--- src/rtl/fifo_pkg.sv ---
// -----------------------------------------------------------------------------
// fifo_pkg
// Shared definitions for the synchronous FIFO and the blocks that feed it.
//   clog2()              : ceil(log2(value)); the same sizing function the FIFO
//                          uses for its usedw counter.
//   ST_IDLE / ST_GRANT   : write-port arbiter FSM state encoding.
// -----------------------------------------------------------------------------
package fifo_pkg;

  function automatic int clog2(input int value);
    int r;
    r = 0;
    while ((1 << r) < value) begin
      r = r + 1;
    end
    return r;
  endfunction

  localparam logic ST_IDLE  = 1'b0;
  localparam logic ST_GRANT = 1'b1;

endpackage

--- src/rtl/fifo_rr_wr_arb_rr_pick.sv ---
// -----------------------------------------------------------------------------
// rr_pick
// Combinational round-robin selector. Scans the requesters in circular order
// starting at the one strictly after `last` and reports the first one found.
// Ports:
//   req  [NREQ-1:0] in  : request vector
//   last [LW-1:0]   in  : index of the most recently served requester
//   next [NREQ-1:0] out : one-hot winner (all zero when nothing requests)
//   any             out : at least one requester present
// -----------------------------------------------------------------------------
module rr_pick
  import fifo_pkg::*;
#(
  parameter int NREQ = 4,
  parameter int LW   = clog2(NREQ)
) (
  input  logic [NREQ-1:0] req,
  input  logic [LW-1:0]   last,
  output logic [NREQ-1:0] next,
  output logic            any
);

  always_comb begin
    logic [LW-1:0] idx;
    next = '0;
    any  = 1'b0;
    idx  = last;
    for (int k = 0; k < NREQ; k++) begin
      // Explicit wrap keeps non-power-of-two NREQ inside 0..NREQ-1.
      if (idx == LW'(NREQ - 1)) begin
        idx = '0;
      end else begin
        idx = idx + LW'(1);
      end
      if (!any && req[idx]) begin
        next[idx] = 1'b1;
        any       = 1'b1;
      end
    end
  end

endmodule

--- src/rtl/fifo_rr_wr_arb.sv ---
// -----------------------------------------------------------------------------
// fifo_rr_wr_arb
// Shares the single FIFO write port among NREQ producers. One producer owns the
// port for a burst of at most MAX_BURST words; ownership rotates round-robin
// with one IDLE cycle between bursts. FIFO full is honoured in the same cycle,
// so no word is ever offered to a full FIFO.
// Ports:
//   clk, rst_n                 : clock, asynchronous active-low reset
//   req      [NREQ-1:0]        : per-producer word valid
//   req_data [NREQ*WIDTH-1:0]  : producer words, producer i at [i*WIDTH +: WIDTH]
//   ack      [NREQ-1:0]        : one-hot, combinational; word written this cycle
//   fifo_full                  : FIFO full flag
//   fifo_wr                    : FIFO write strobe (combinational)
//   fifo_data [WIDTH-1:0]      : FIFO write data (owner's slice)
//   grant    [NREQ-1:0]        : registered one-hot owner, zero when idle
//   busy                       : registered, high while a burst is granted
// -----------------------------------------------------------------------------
module fifo_rr_wr_arb
  import fifo_pkg::*;
#(
  parameter int WIDTH     = 8,
  parameter int NREQ      = 4,
  parameter int MAX_BURST = 4
) (
  input  logic                  clk,
  input  logic                  rst_n,
  input  logic [NREQ-1:0]       req,
  input  logic [NREQ*WIDTH-1:0] req_data,
  output logic [NREQ-1:0]       ack,
  input  logic                  fifo_full,
  output logic                  fifo_wr,
  output logic [WIDTH-1:0]      fifo_data,
  output logic [NREQ-1:0]       grant,
  output logic                  busy
);

  localparam int LW = clog2(NREQ);
  localparam int CW = clog2(MAX_BURST) + 1;

  logic            state_reg;
  logic [NREQ-1:0] grant_reg;
  logic            busy_reg;
  logic [CW-1:0]   burst_cnt_reg;
  logic [LW-1:0]   last_reg;
  logic [LW-1:0]   owner_reg;    // binary form of grant_reg, used for muxing

  logic [NREQ-1:0] pick_next;
  logic            pick_any;
  logic [LW-1:0]   pick_idx;
  logic            owner_req;
  logic            wr;
  logic            last_word;
  logic [WIDTH-1:0] slice [NREQ];

  genvar gi;
  generate
    for (gi = 0; gi < NREQ; gi++) begin : g_slice
      assign slice[gi] = req_data[gi*WIDTH +: WIDTH];
    end
  endgenerate

  rr_pick #(
    .NREQ (NREQ)
  ) u_pick (
    .req  (req),
    .last (last_reg),
    .next (pick_next),
    .any  (pick_any)
  );

  always_comb begin
    pick_idx = '0;
    for (int i = 0; i < NREQ; i++) begin
      if (pick_next[i]) begin
        pick_idx = LW'(i);
      end
    end
  end

  assign owner_req = req[owner_reg];
  // Full is checked here rather than relying on the FIFO's own gating.
  assign wr        = (state_reg == ST_GRANT) && owner_req && !fifo_full;
  assign last_word = (burst_cnt_reg == CW'(MAX_BURST - 1));

  assign fifo_wr   = wr;
  assign ack       = wr ? grant_reg : '0;
  assign fifo_data = slice[owner_reg];
  assign grant     = grant_reg;
  assign busy      = busy_reg;

  always_ff @(posedge clk or negedge rst_n) begin
    if (!rst_n) begin
      state_reg     <= ST_IDLE;
      grant_reg     <= '0;
      busy_reg      <= 1'b0;
      burst_cnt_reg <= '0;
      last_reg      <= LW'(NREQ - 1);   // producer 0 wins first
      owner_reg     <= '0;
    end else begin
      case (state_reg)
        ST_IDLE: begin
          if (pick_any) begin
            state_reg     <= ST_GRANT;
            grant_reg     <= pick_next;
            owner_reg     <= pick_idx;
            busy_reg      <= 1'b1;
            burst_cnt_reg <= '0;
          end
        end
        ST_GRANT: begin
          // A released request ends the burst even if the FIFO is full;
          // a full FIFO with request still high simply holds.
          if (!owner_req || (wr && last_word)) begin
            state_reg <= ST_IDLE;
            grant_reg <= '0;
            busy_reg  <= 1'b0;
            last_reg  <= owner_reg;
          end else if (wr) begin
            burst_cnt_reg <= burst_cnt_reg + CW'(1);
          end
        end
        default: begin
          state_reg <= ST_IDLE;
          grant_reg <= '0;
          busy_reg  <= 1'b0;
        end
      endcase
    end
  end

endmodule

--- config.mk ---
export PLATFORM = ihp-sg13g2
export DESIGN_NAME = fifo_rr_wr_arb
export DESIGN_NICKNAME = d
export VERILOG_FILES = /design/src/rtl/fifo_pkg.sv /design/src/rtl/fifo_rr_wr_arb_rr_pick.sv /design/src/rtl/fifo_rr_wr_arb.sv
export SDC_FILE = /design/constraint.sdc
export NUM_CORES = 1
export LEC_CHECK = 0
export ABC_CLOCK_PERIOD_IN_PS = 1100
export BUFFER_PORTS_ARGS = -buffer_cell sg13g2_buf_2
export CAP_MARGIN = 40
export CORE_MARGIN = 25
export CORE_UTILIZATION = 42
export CTS_CLUSTER_SIZE = 5
export DETAILED_ROUTE_END_ITERATION = 10
export PLACE_DENSITY = 0.77
export SLEW_MARGIN = 20
export SYNTH_ARGS = -nofsm -noshare
export SYNTH_HDL_FRONTEND = slang
export SYNTH_SLANG_ARGS = --single-unit
export TNS_END_PERCENT = 50
--- constraint.sdc ---
create_clock -name clk -period 1.1 [get_ports clk]
set_clock_uncertainty 0.2 [all_clocks]
set_input_delay 0.165 -clock clk [delete_from_list [all_inputs] [get_ports clk]]
set_output_delay 0.165 -clock clk [all_outputs]
set_load 0.005 [all_outputs]
==> flow_summary.yaml, run 1 <==
global_route:
  grt_pass1_vias: 1080
  grt_max_degree: 9
  overflow: 0
  grt_usage_pct: 5.517
  grt_pass1_wl_um: 7430
  antenna_found_initial: 0
clocking:
  cts_inserted_buffers: 3
  cts_tree: "built"
  clk_latency_ns: 0.17
  h-tree-depth: 1
  clk_pin_slew_ns: 0.08
  clock-root-buffer: "buf_2"
  cts_max_path_buffers: 2
  clock-sinks: 13
power_and_ir_drop:
  vdd_drop_max_v: 0.009978
  power_density_nw_per_um2: 1041
  power_leakage_uw: 0.1017
logic_synthesis:
  ys_seq_area_share_pct: 37.66
  ys_warn_count: 1
  synth_top_area_cell: "dfrbpq_1"
  yosys.cell_types.count: 20
  syn-num-nets: 134
  synth_seq_cells: 13
  synth_top_cell_area_share_pct: 37.66
  synthCells: 95
  syn_area_sq_um: 1691
  synth.area.top_cells: "dfrbpq_1 (38%), mux4_1 (20%), o21ai_1 (5.9%)"
  syn_area_per_cell_sq_um: 17.80
drt:
  wire_per_inst_um: 28.38
  ant_nets: 0
  wl_um: 5024
  drt-pass1-iter-count: 4
  drt_iter0_markers: 119
  drt-vias-per-instance: 5.650
  vias: 1000
  route.detailed.drc: 0
hold_path:
  hp-class: "in2reg"
final_layout:
  antenna_cells: 0
  drive_gt1_share_pct: 40.68
  postLayoutCoreUtil_pct: 64.65
  largest_reg_flops: 4
  finalNetCount: 217
  area_growth_pct: 45.39
sta:
  drv_fanout: 0
  relSlewSlack_pct: 90.27
  period_share_pct: 121.5
  hold_violations: 0
  holdWs_ns: 0.06255
  rsz0062_at_grt: "yes"
  setup_violations: 25
  slew_violations: 0
  max_clock_freq_ghz: 0.7480
  fin_ws_ns: -0.2368
  min_period_ns: 1.337
  max_slew.worst_pin.slew_ns: 0.2439
floorplanning:
  num_rows: 16
  initial_core_util_pct: 44.47
  taps: 0
  die_w_um: 113.5
  ios: 57
  dieHeight_um: 113.5
  coreArea_sq_um: 3803
  die_area_sq_um: 12870
worst_setup_path:
  rr_endpoint: "burst_cnt_reg[2]"
  worst-setup-path-type: "reg2out"
  required_ns: 0.73
  cp-end-kind: "output pin"
  crit_path_start_kind: "flop"
  cp_max_fo: 3
  arrival_ns: 0.97
  ff2ff_path_depth: 6
  crit_start: "owner_reg[0]"
  rrSetupSlack_ns: -0.09
  endpoint: "ack[1]"
  reg2reg_from: "owner_reg[0]"
placed_design:
  dp_hpwl_um: 4262
  numPortBuffers: 56
  gp_congestion: 0.6186
  place_ws_ns: -0.07981
run_status:
  violations: "setup timing"
  status: "complete, but fails checks"
flow_run:
  max_cap_viol_count: 0
## routing by layer
metal	wire (um)	share of wire [%]	global-route usage (%)
Metal2	2303	46	12.73
Metal3	2528	50	9.482
Metal5	0	0	0
Metal4	193	3.8	0.2253
## synthesized netlist by cell type, drive strengths merged
library cell	number
buf	7
mux4	9
nor2b	3
mux2	1
and2	8
nand3b	4
dfrbpq	13
nand2b	4
o21ai	11
or2	4
nand2	8
nor4	1
nand3	2
nand4	3
nor2	2
a21oi	9
inv	3
a21o	3
## stage by stage
stage          area [sq um]  setup TNS (ns)  power, uW  std cells
2_1_floorplan          1691               0       1861         95
3_3_place_gp           2308         -0.8338       2242        168
3_5_place_dp           2308          -1.124       2280        168
4_1_cts                2431          -3.425       2558        175
5_1_grt                2459          -5.073       2731        177
6_report               2459          -3.415       2559        177
## layout make-up
type                    instances  area [sq um]
clock inverters                 1         5.443
inverters                       3         16.33
fillers                       202          1344
clock buffers                   3         27.22
repair buffers                 85         811.0
flip-flops and latches         13         642.3
multi-input cells              72         956.2
## worst max-delay path, cell delays in order (launching register included)
cell,delay (ns)
dfrbpq_2,0.21
mux4_1,0.21
and2_1,0.12
buf_2,0.09
and2_1,0.09
buf_2,0.08
## how the worst min path moves through the flow
stage	from	endpoint	slack (ns)	cells past startpoint
finish	req[0]	grant[0]	0.06	4
global placement	burst_cnt_reg[2]	burst_cnt_reg[2]	0.08	1
global route	req[0]	grant[0]	0.06	4
CTS	rst_n	burst_cnt_reg[2]	0.001	1
floorplan	rst_n	burst_cnt_reg[0]	0.06	0
detailed placement	burst_cnt_reg[2]	burst_cnt_reg[2]	0.08	1
## where the power goes
part / switching (uW) / total (uW) / internal (uW)
Clock: 95.9 / 154 / 57.6
Combinational: 559 / 1390 / 829
Sequential: 104 / 1020 / 914
## logic make-up after synthesis
| logic type | synth area share [%] |
|---|---|
| flops | 37.66 |
| compound gates | 12.98 |
| mux | 21.35 |
| simple gates | 21.78 |
| buf+inv | 6.223 |
## repair_timing
action / CTS / global route
pin swaps: 9 / 2
hold buffers: 0 / 1
resized for setup: 9 / 5
setup endpoints to repair: 24 / 26
hold endpoints to repair: 0 / 4
setup buffers: 3 / 2
## cell usage in the layout, fill, tap and decap left out, drive strengths merged, types with 2 or more instances in the layout
cell / netlist / layout
nand2b: 4 / 4
nand3: 2 / 2
mux4: 9 / 9
inv: 3 / 4
buf: 7 / 87
nand3b: 4 / 4
dfrbpq: 13 / 13
a21oi: 9 / 9
or2: 4 / 4
nor2: 2 / 2
nor2b: 3 / 3
nand2: 8 / 8
nand4: 3 / 3
o21ai: 11 / 11
a21o: 3 / 3
and2: 8 / 8
No activity file was read; power rests on OpenSTA's default activity.
==> run 2, diff against run 1 <==
ABC_CLOCK_PERIOD_IN_PS = 1600   (was 1100)
CORE_AREA = 25 25 88 91   (was not set)
CORE_MARGIN = not set   (was 25)
CORE_UTILIZATION = not set   (was 42)
DIE_AREA = 0 0 113 116   (was not set)
PLACE_DENSITY = 0.76   (was 0.77)
TNS_END_PERCENT = 1   (was 50)
clock period = 1.6 ns   (was 1.1 ns; I/O delays follow)
==> run 2 against run 1 <==
  * The flow now finishes without violations
  * Wire length decreased by 7.0%
  * Sequential share of layout area increased by 3.0 points
  * Core utilization decreased by 10 points
  * Final cell count decreased by 13%
  * First-iteration DRC count decreased by 49%
  * Critical path depth decreased by 1
  * Non-clock buffer count decreased by 23
  * Highest routed layer unchanged
  * Largest power group unchanged
  * Die area increased by 1.8%
  * Clock power decreased by 34%
  * Largest cell class unchanged
  * Critical endpoint is now fifo_wr
==> flow_summary.yaml, run 2 (synthesized netlist as in run 1, its figures left out) <==
floorplanning:
  coreArea_sq_um: 4010
  num_rows: 17
  die_w_um: 113
  dieHeight_um: 116
  ios: 57
  taps: 0
  initial_core_util_pct: 42.17
  die_area_sq_um: 13110
power_and_ir_drop:
  vdd_drop_max_v: 0.004314
  power_leakage_uw: 0.1252
  power_density_nw_per_um2: 726.9
drt:
  metal3WireLength_um: 2394
  wl_um: 4671
  top_layer_used: "Metal4"
  drt-pass1-iter-count: 4
  dr_wl_metal4_um: 28
  wl_metal2_um: 2249
  wire_per_inst_um: 30.33
  route.detailed.drc: 0
  drt-vias-per-instance: 5.734
  drt_iter0_markers: 61
  vias: 883
  ant_nets: 0
sta:
  min_period_ns: 1.470
  max_clock_freq_ghz: 0.6801
  period_share_pct: 91.90
  drv_fanout: 0
  fin_setup_tns_ns: 0
  fin_ws_ns: 0.1296
  slew_violations: 0
  rsz0062_at_grt: "no"
  setup_violations: 0
  relSlewSlack_pct: 91.01
  hold_violations: 0
  max_slew.worst_pin.slew_ns: 0.2255
worst_setup_path:
  crit_path_start_kind: "flop"
  reg2reg_from: "owner_reg[0]"
  required_ns: 1.16
  cp-end-kind: "output pin"
  arrival_ns: 1.03
  ff2ff_path_depth: 5
  crit_start: "owner_reg[0]"
  cp_max_fo: 6
  rr_endpoint: "burst_cnt_reg[2]"
  rrSetupSlack_ns: 0.31
  worst-setup-path-type: "reg2out"
clocking:
  clk_latency_ns: 0.17
  clock-sinks: 13
  cts_setup_buffers: 0
  cts_max_path_buffers: 2
  clk_pin_slew_ns: 0.07
  cts_resized: 0
  cts_tree: "built"
  ctsHoldBuffers: 0
  cts_inserted_buffers: 3
  clock-root-buffer: "buf_2"
  h-tree-depth: 1
placed_design:
  dp_hpwl_um: 4081
  numPortBuffers: 56
  gp_congestion: 0.5934
  place_ws_ns: 0.2424
global_route:
  overflow: 0
  grt_max_degree: 9
  grt_pass1_wl_um: 6955
  antenna_found_initial: 0
  grt_usage_pct: 4.939
  grt_pass1_vias: 935
flow_run:
  max_cap_viol_count: 0
final_layout:
  finalNetCount: 194
  nFillCells: 239
  multi_input_area_sq_um: 948.9
  layout_common_cells: "buf_2 (60), dfrbpq_1 (13), o21ai_1 (11)"
  final-seq-area_sq_um: 636.9
  largest_reg_flops: 4
  final_common_cell: "buf_2"
  antenna_cells: 0
  drive_gt1_share_pct: 39.61
  area_growth_pct: 29.40
hold_path:
  hp-class: "in2async"
run_status:
  status: "complete, no violations"
## run 2: changes by cell type in the layout (fill, tap and decap cells not counted), moves of 2 or more
cell,before,now
dfrbpq_1,10,13
buf_2,62,60
buf_8,2,0
dfrbpq_2,3,0
buf_1,21,5
## run 2: worst max-delay path by stage
stage | cells past startpoint | endpoint | slack [ns]
final | 4 | fifo_wr | 0.13
after global routing | 4 | fifo_wr | 0.04
after CTS | 4 | fifo_wr | 0.12
after detailed placement | 5 | fifo_wr | 0.24
after global placement | 5 | fifo_wr | 0.27
after floorplan | 4 | ack[0] | 0.49
## run 2: report_power, final
group / internal, uW / total (uW) / switching, uW
combinational: 447 / 777 / 330
clock: 39.5 / 102 / 62.8
sequential: 623 / 711 / 88.2
## run 2: final cells by class
| cell class | count | share of cell area [%] |
|---|---|---|
| multi-input cells | 72 | 43.37 |
| flip-flops and latches | 13 | 29.10 |
| repair buffers | 62 | 25.29 |
| clock buffers | 3 | 1.244 |
| inverters | 3 | 0.7463 |
| clock inverters | 1 | 0.2488 |
## run 2: metrics by stage
step	instances	power [uW]	util, %	hold WS, ns	instance area (sq um)
floorplan	95	1280	-	0.06032	1691
global placement	150	1481	53.76	0.07796	2156
detailed placement	150	1506	53.76	0.08937	2156
CTS	154	1605	54.57	0.08532	2188
global route	154	1701	54.57	0.08105	2188
finish	154	1591	54.57	0.09062	2188
## run 2: routing by layer
metal | track usage [%] | up-vias
Metal5 | 0 | -
Metal4 | 0 | 0
Metal3 | 8.987 | 10
Metal2 | 10.90 | 392
Metal1 | - | 481
## run 2: worst max-delay path, cell delays in order (launching register included)
cell,delay (ns)
dfrbpq_1,0.25
mux4_1,0.26
and2_1,0.13
buf_1,0.13
buf_2,0.10
==> run 3, diff against run 2 <==
ABC_CLOCK_PERIOD_IN_PS = 1500   (was 1600)
clock period = 1.5 ns   (was 1.6 ns; I/O delays follow)
==> run 3 against run 2 <==
  * Sequential share of layout area about the same
  * Final cell count unchanged
  * Non-clock buffer count unchanged
  * Critical path depth decreased by 1
  * Register-to-register slack got worse by 0.08 ns
  * Combinational power increased by 6.8%
  * Via count increased by 3.4%
  * Setup slack got worse by 0.048 ns
  * Total power increased by 7.1%
  * Core utilization increased by 0.091 points
  * Critical endpoint is now fifo_data[7]
  * Highest routed layer unchanged
==> flow_summary.yaml, run 3 (synthesized netlist as in run 1, its figures left out) <==
hold_path:
  hp-class: "in2async"
final_layout:
  drive_gt1_share_pct: 40.91
  postLayoutCoreUtil_pct: 54.66
  antenna_cells: 0
  nFillCells: 242
  final_common_cell: "buf_2"
  area_growth_pct: 29.61
  layout_common_cells: "buf_2 (61), dfrbpq_1 (12), o21ai_1 (11)"
  largest_reg_flops: 4
  finalNetCount: 194
clocking:
  cts_inserted_buffers: 3
  clock-sinks: 13
  clock-root-buffer: "buf_2"
  clk_latency_ns: 0.18
  ctsHoldBuffers: 0
  cts_max_path_buffers: 2
  clk_pin_slew_ns: 0.08
  cts_setup_buffers: 0
  cts_tree: "built"
  h-tree-depth: 1
sta:
  min_period_ns: 1.418
  hold_violations: 0
  slew_violations: 0
  period_share_pct: 94.55
  rsz0062_at_grt: "no"
  fin_setup_tns_ns: 0
  max_slew.worst_pin.slew_ns: 0.2185
  setup_violations: 0
  holdWs_ns: 0.07653
  relSlewSlack_pct: 91.29
  fin_ws_ns: 0.08171
  max_clock_freq_ghz: 0.7051
  drv_fanout: 0
global_route:
  grt_pass1_wl_um: 6818
  grt_pass1_vias: 979
  grt_max_degree: 9
  overflow: 0
  antenna_found_initial: 0
  grt_usage_pct: 4.814
placed_design:
  dp_hpwl_um: 4039
  numPortBuffers: 56
  place_ws_ns: 0.1612
  gp_congestion: 0.5927
worst_setup_path:
  cp_max_fo: 8
  required_ns: 1.07
  cp-end-kind: "output pin"
  rrSetupSlack_ns: 0.23
  crit_path_start_kind: "flop"
  worst-setup-path-type: "reg2out"
  arrival_ns: 0.99
power_and_ir_drop:
  p_sw_share_pct: 30.35
  sequentialPowerShare_pct: 44.5
  power_leakage_uw: 0.1250
  combPwrFrac_pct: 48.7
  power_frac_clock_pct: 6.8
  p_sw_uw: 517.1
  vdd_drop_max_v: 0.005180
  power_density_nw_per_um2: 777.3
  internal_power_uw: 1187
run_status:
  status: "complete, no violations"
floorplanning:
  die_area_sq_um: 13110
  die_w_um: 113
  num_rows: 17
  ios: 57
  dieHeight_um: 116
  taps: 0
  initial_core_util_pct: 42.17
  coreArea_sq_um: 4010
drt:
  ant_nets: 0
  drt_iter0_markers: 81
  vias: 913
  wire_per_inst_um: 30.23
  drt-vias-per-instance: 5.929
  wl_um: 4655
  route.detailed.drc: 0
  drt-pass1-iter-count: 4
flow_run:
  max_cap_viol_count: 0
-- run 3: per-layer routing --
metal,share of wire [%],GRT usage (%),wire length [um]
Metal2,45,10.65,2117
Metal3,52,8.735,2424
Metal4,2.4,0,114
Metal5,0,0,0
-- run 3: power by group through the flow --
stage                     clock network (uW)  registers [uW]  logic [uW]
final                                    115             758         830
after global placement                     0             763         815
after floorplan                            0             727         638
after detailed placement                   0             769         836
after global routing                     133             774         907
after CTS                                122             757         838
-- run 3: critical path: stages (launching register included) --
cell,delay (ns)
dfrbpq_2,0.23
buf_2,0.21
mux4_1,0.28
buf_2,0.09
-- run 3: worst paths after layout --
kind                       cells after the start          endpoint              from
setup / recovery                               3      fifo_data[7]      owner_reg[0]
setup reg to reg                               4          grant[0]  burst_cnt_reg[1]
max in group asynchronous                      2  burst_cnt_reg[2]             rst_n
min in group clk                               3          grant[0]            req[0]
hold / removal                                 1  burst_cnt_reg[0]             rst_n
hold reg to reg                                2              busy              busy
-- run 3: area by class of cell --
type	count	area (sq um)	area share, %
Clock inverter	1	5.443	0.2483
Sequential cell	13	638.7	29.14
Timing Repair Buffer	62	555.2	25.33
Inverter	3	16.33	0.7450
Clock buffer	3	27.22	1.242
Multi-Input combinational cell	72	948.9	43.29
-- run 3: stage by stage --
stage	cell area (sq um)	power, uW	std cells
after floorplan	1691	1365	95
after global placement	2156	1578	150
after detailed placement	2156	1605	150
after CTS	2188	1717	154
after global routing	2192	1815	154
final	2192	1704	154
-- run 3: repair_timing --
| item | in CTS | in global routing |
|---|---|---|
| endpoints found under the hold margin | 0 | 0 |
| endpoints found under the setup margin | 0 | 13 |
| resized for setup | 0 | 2 |
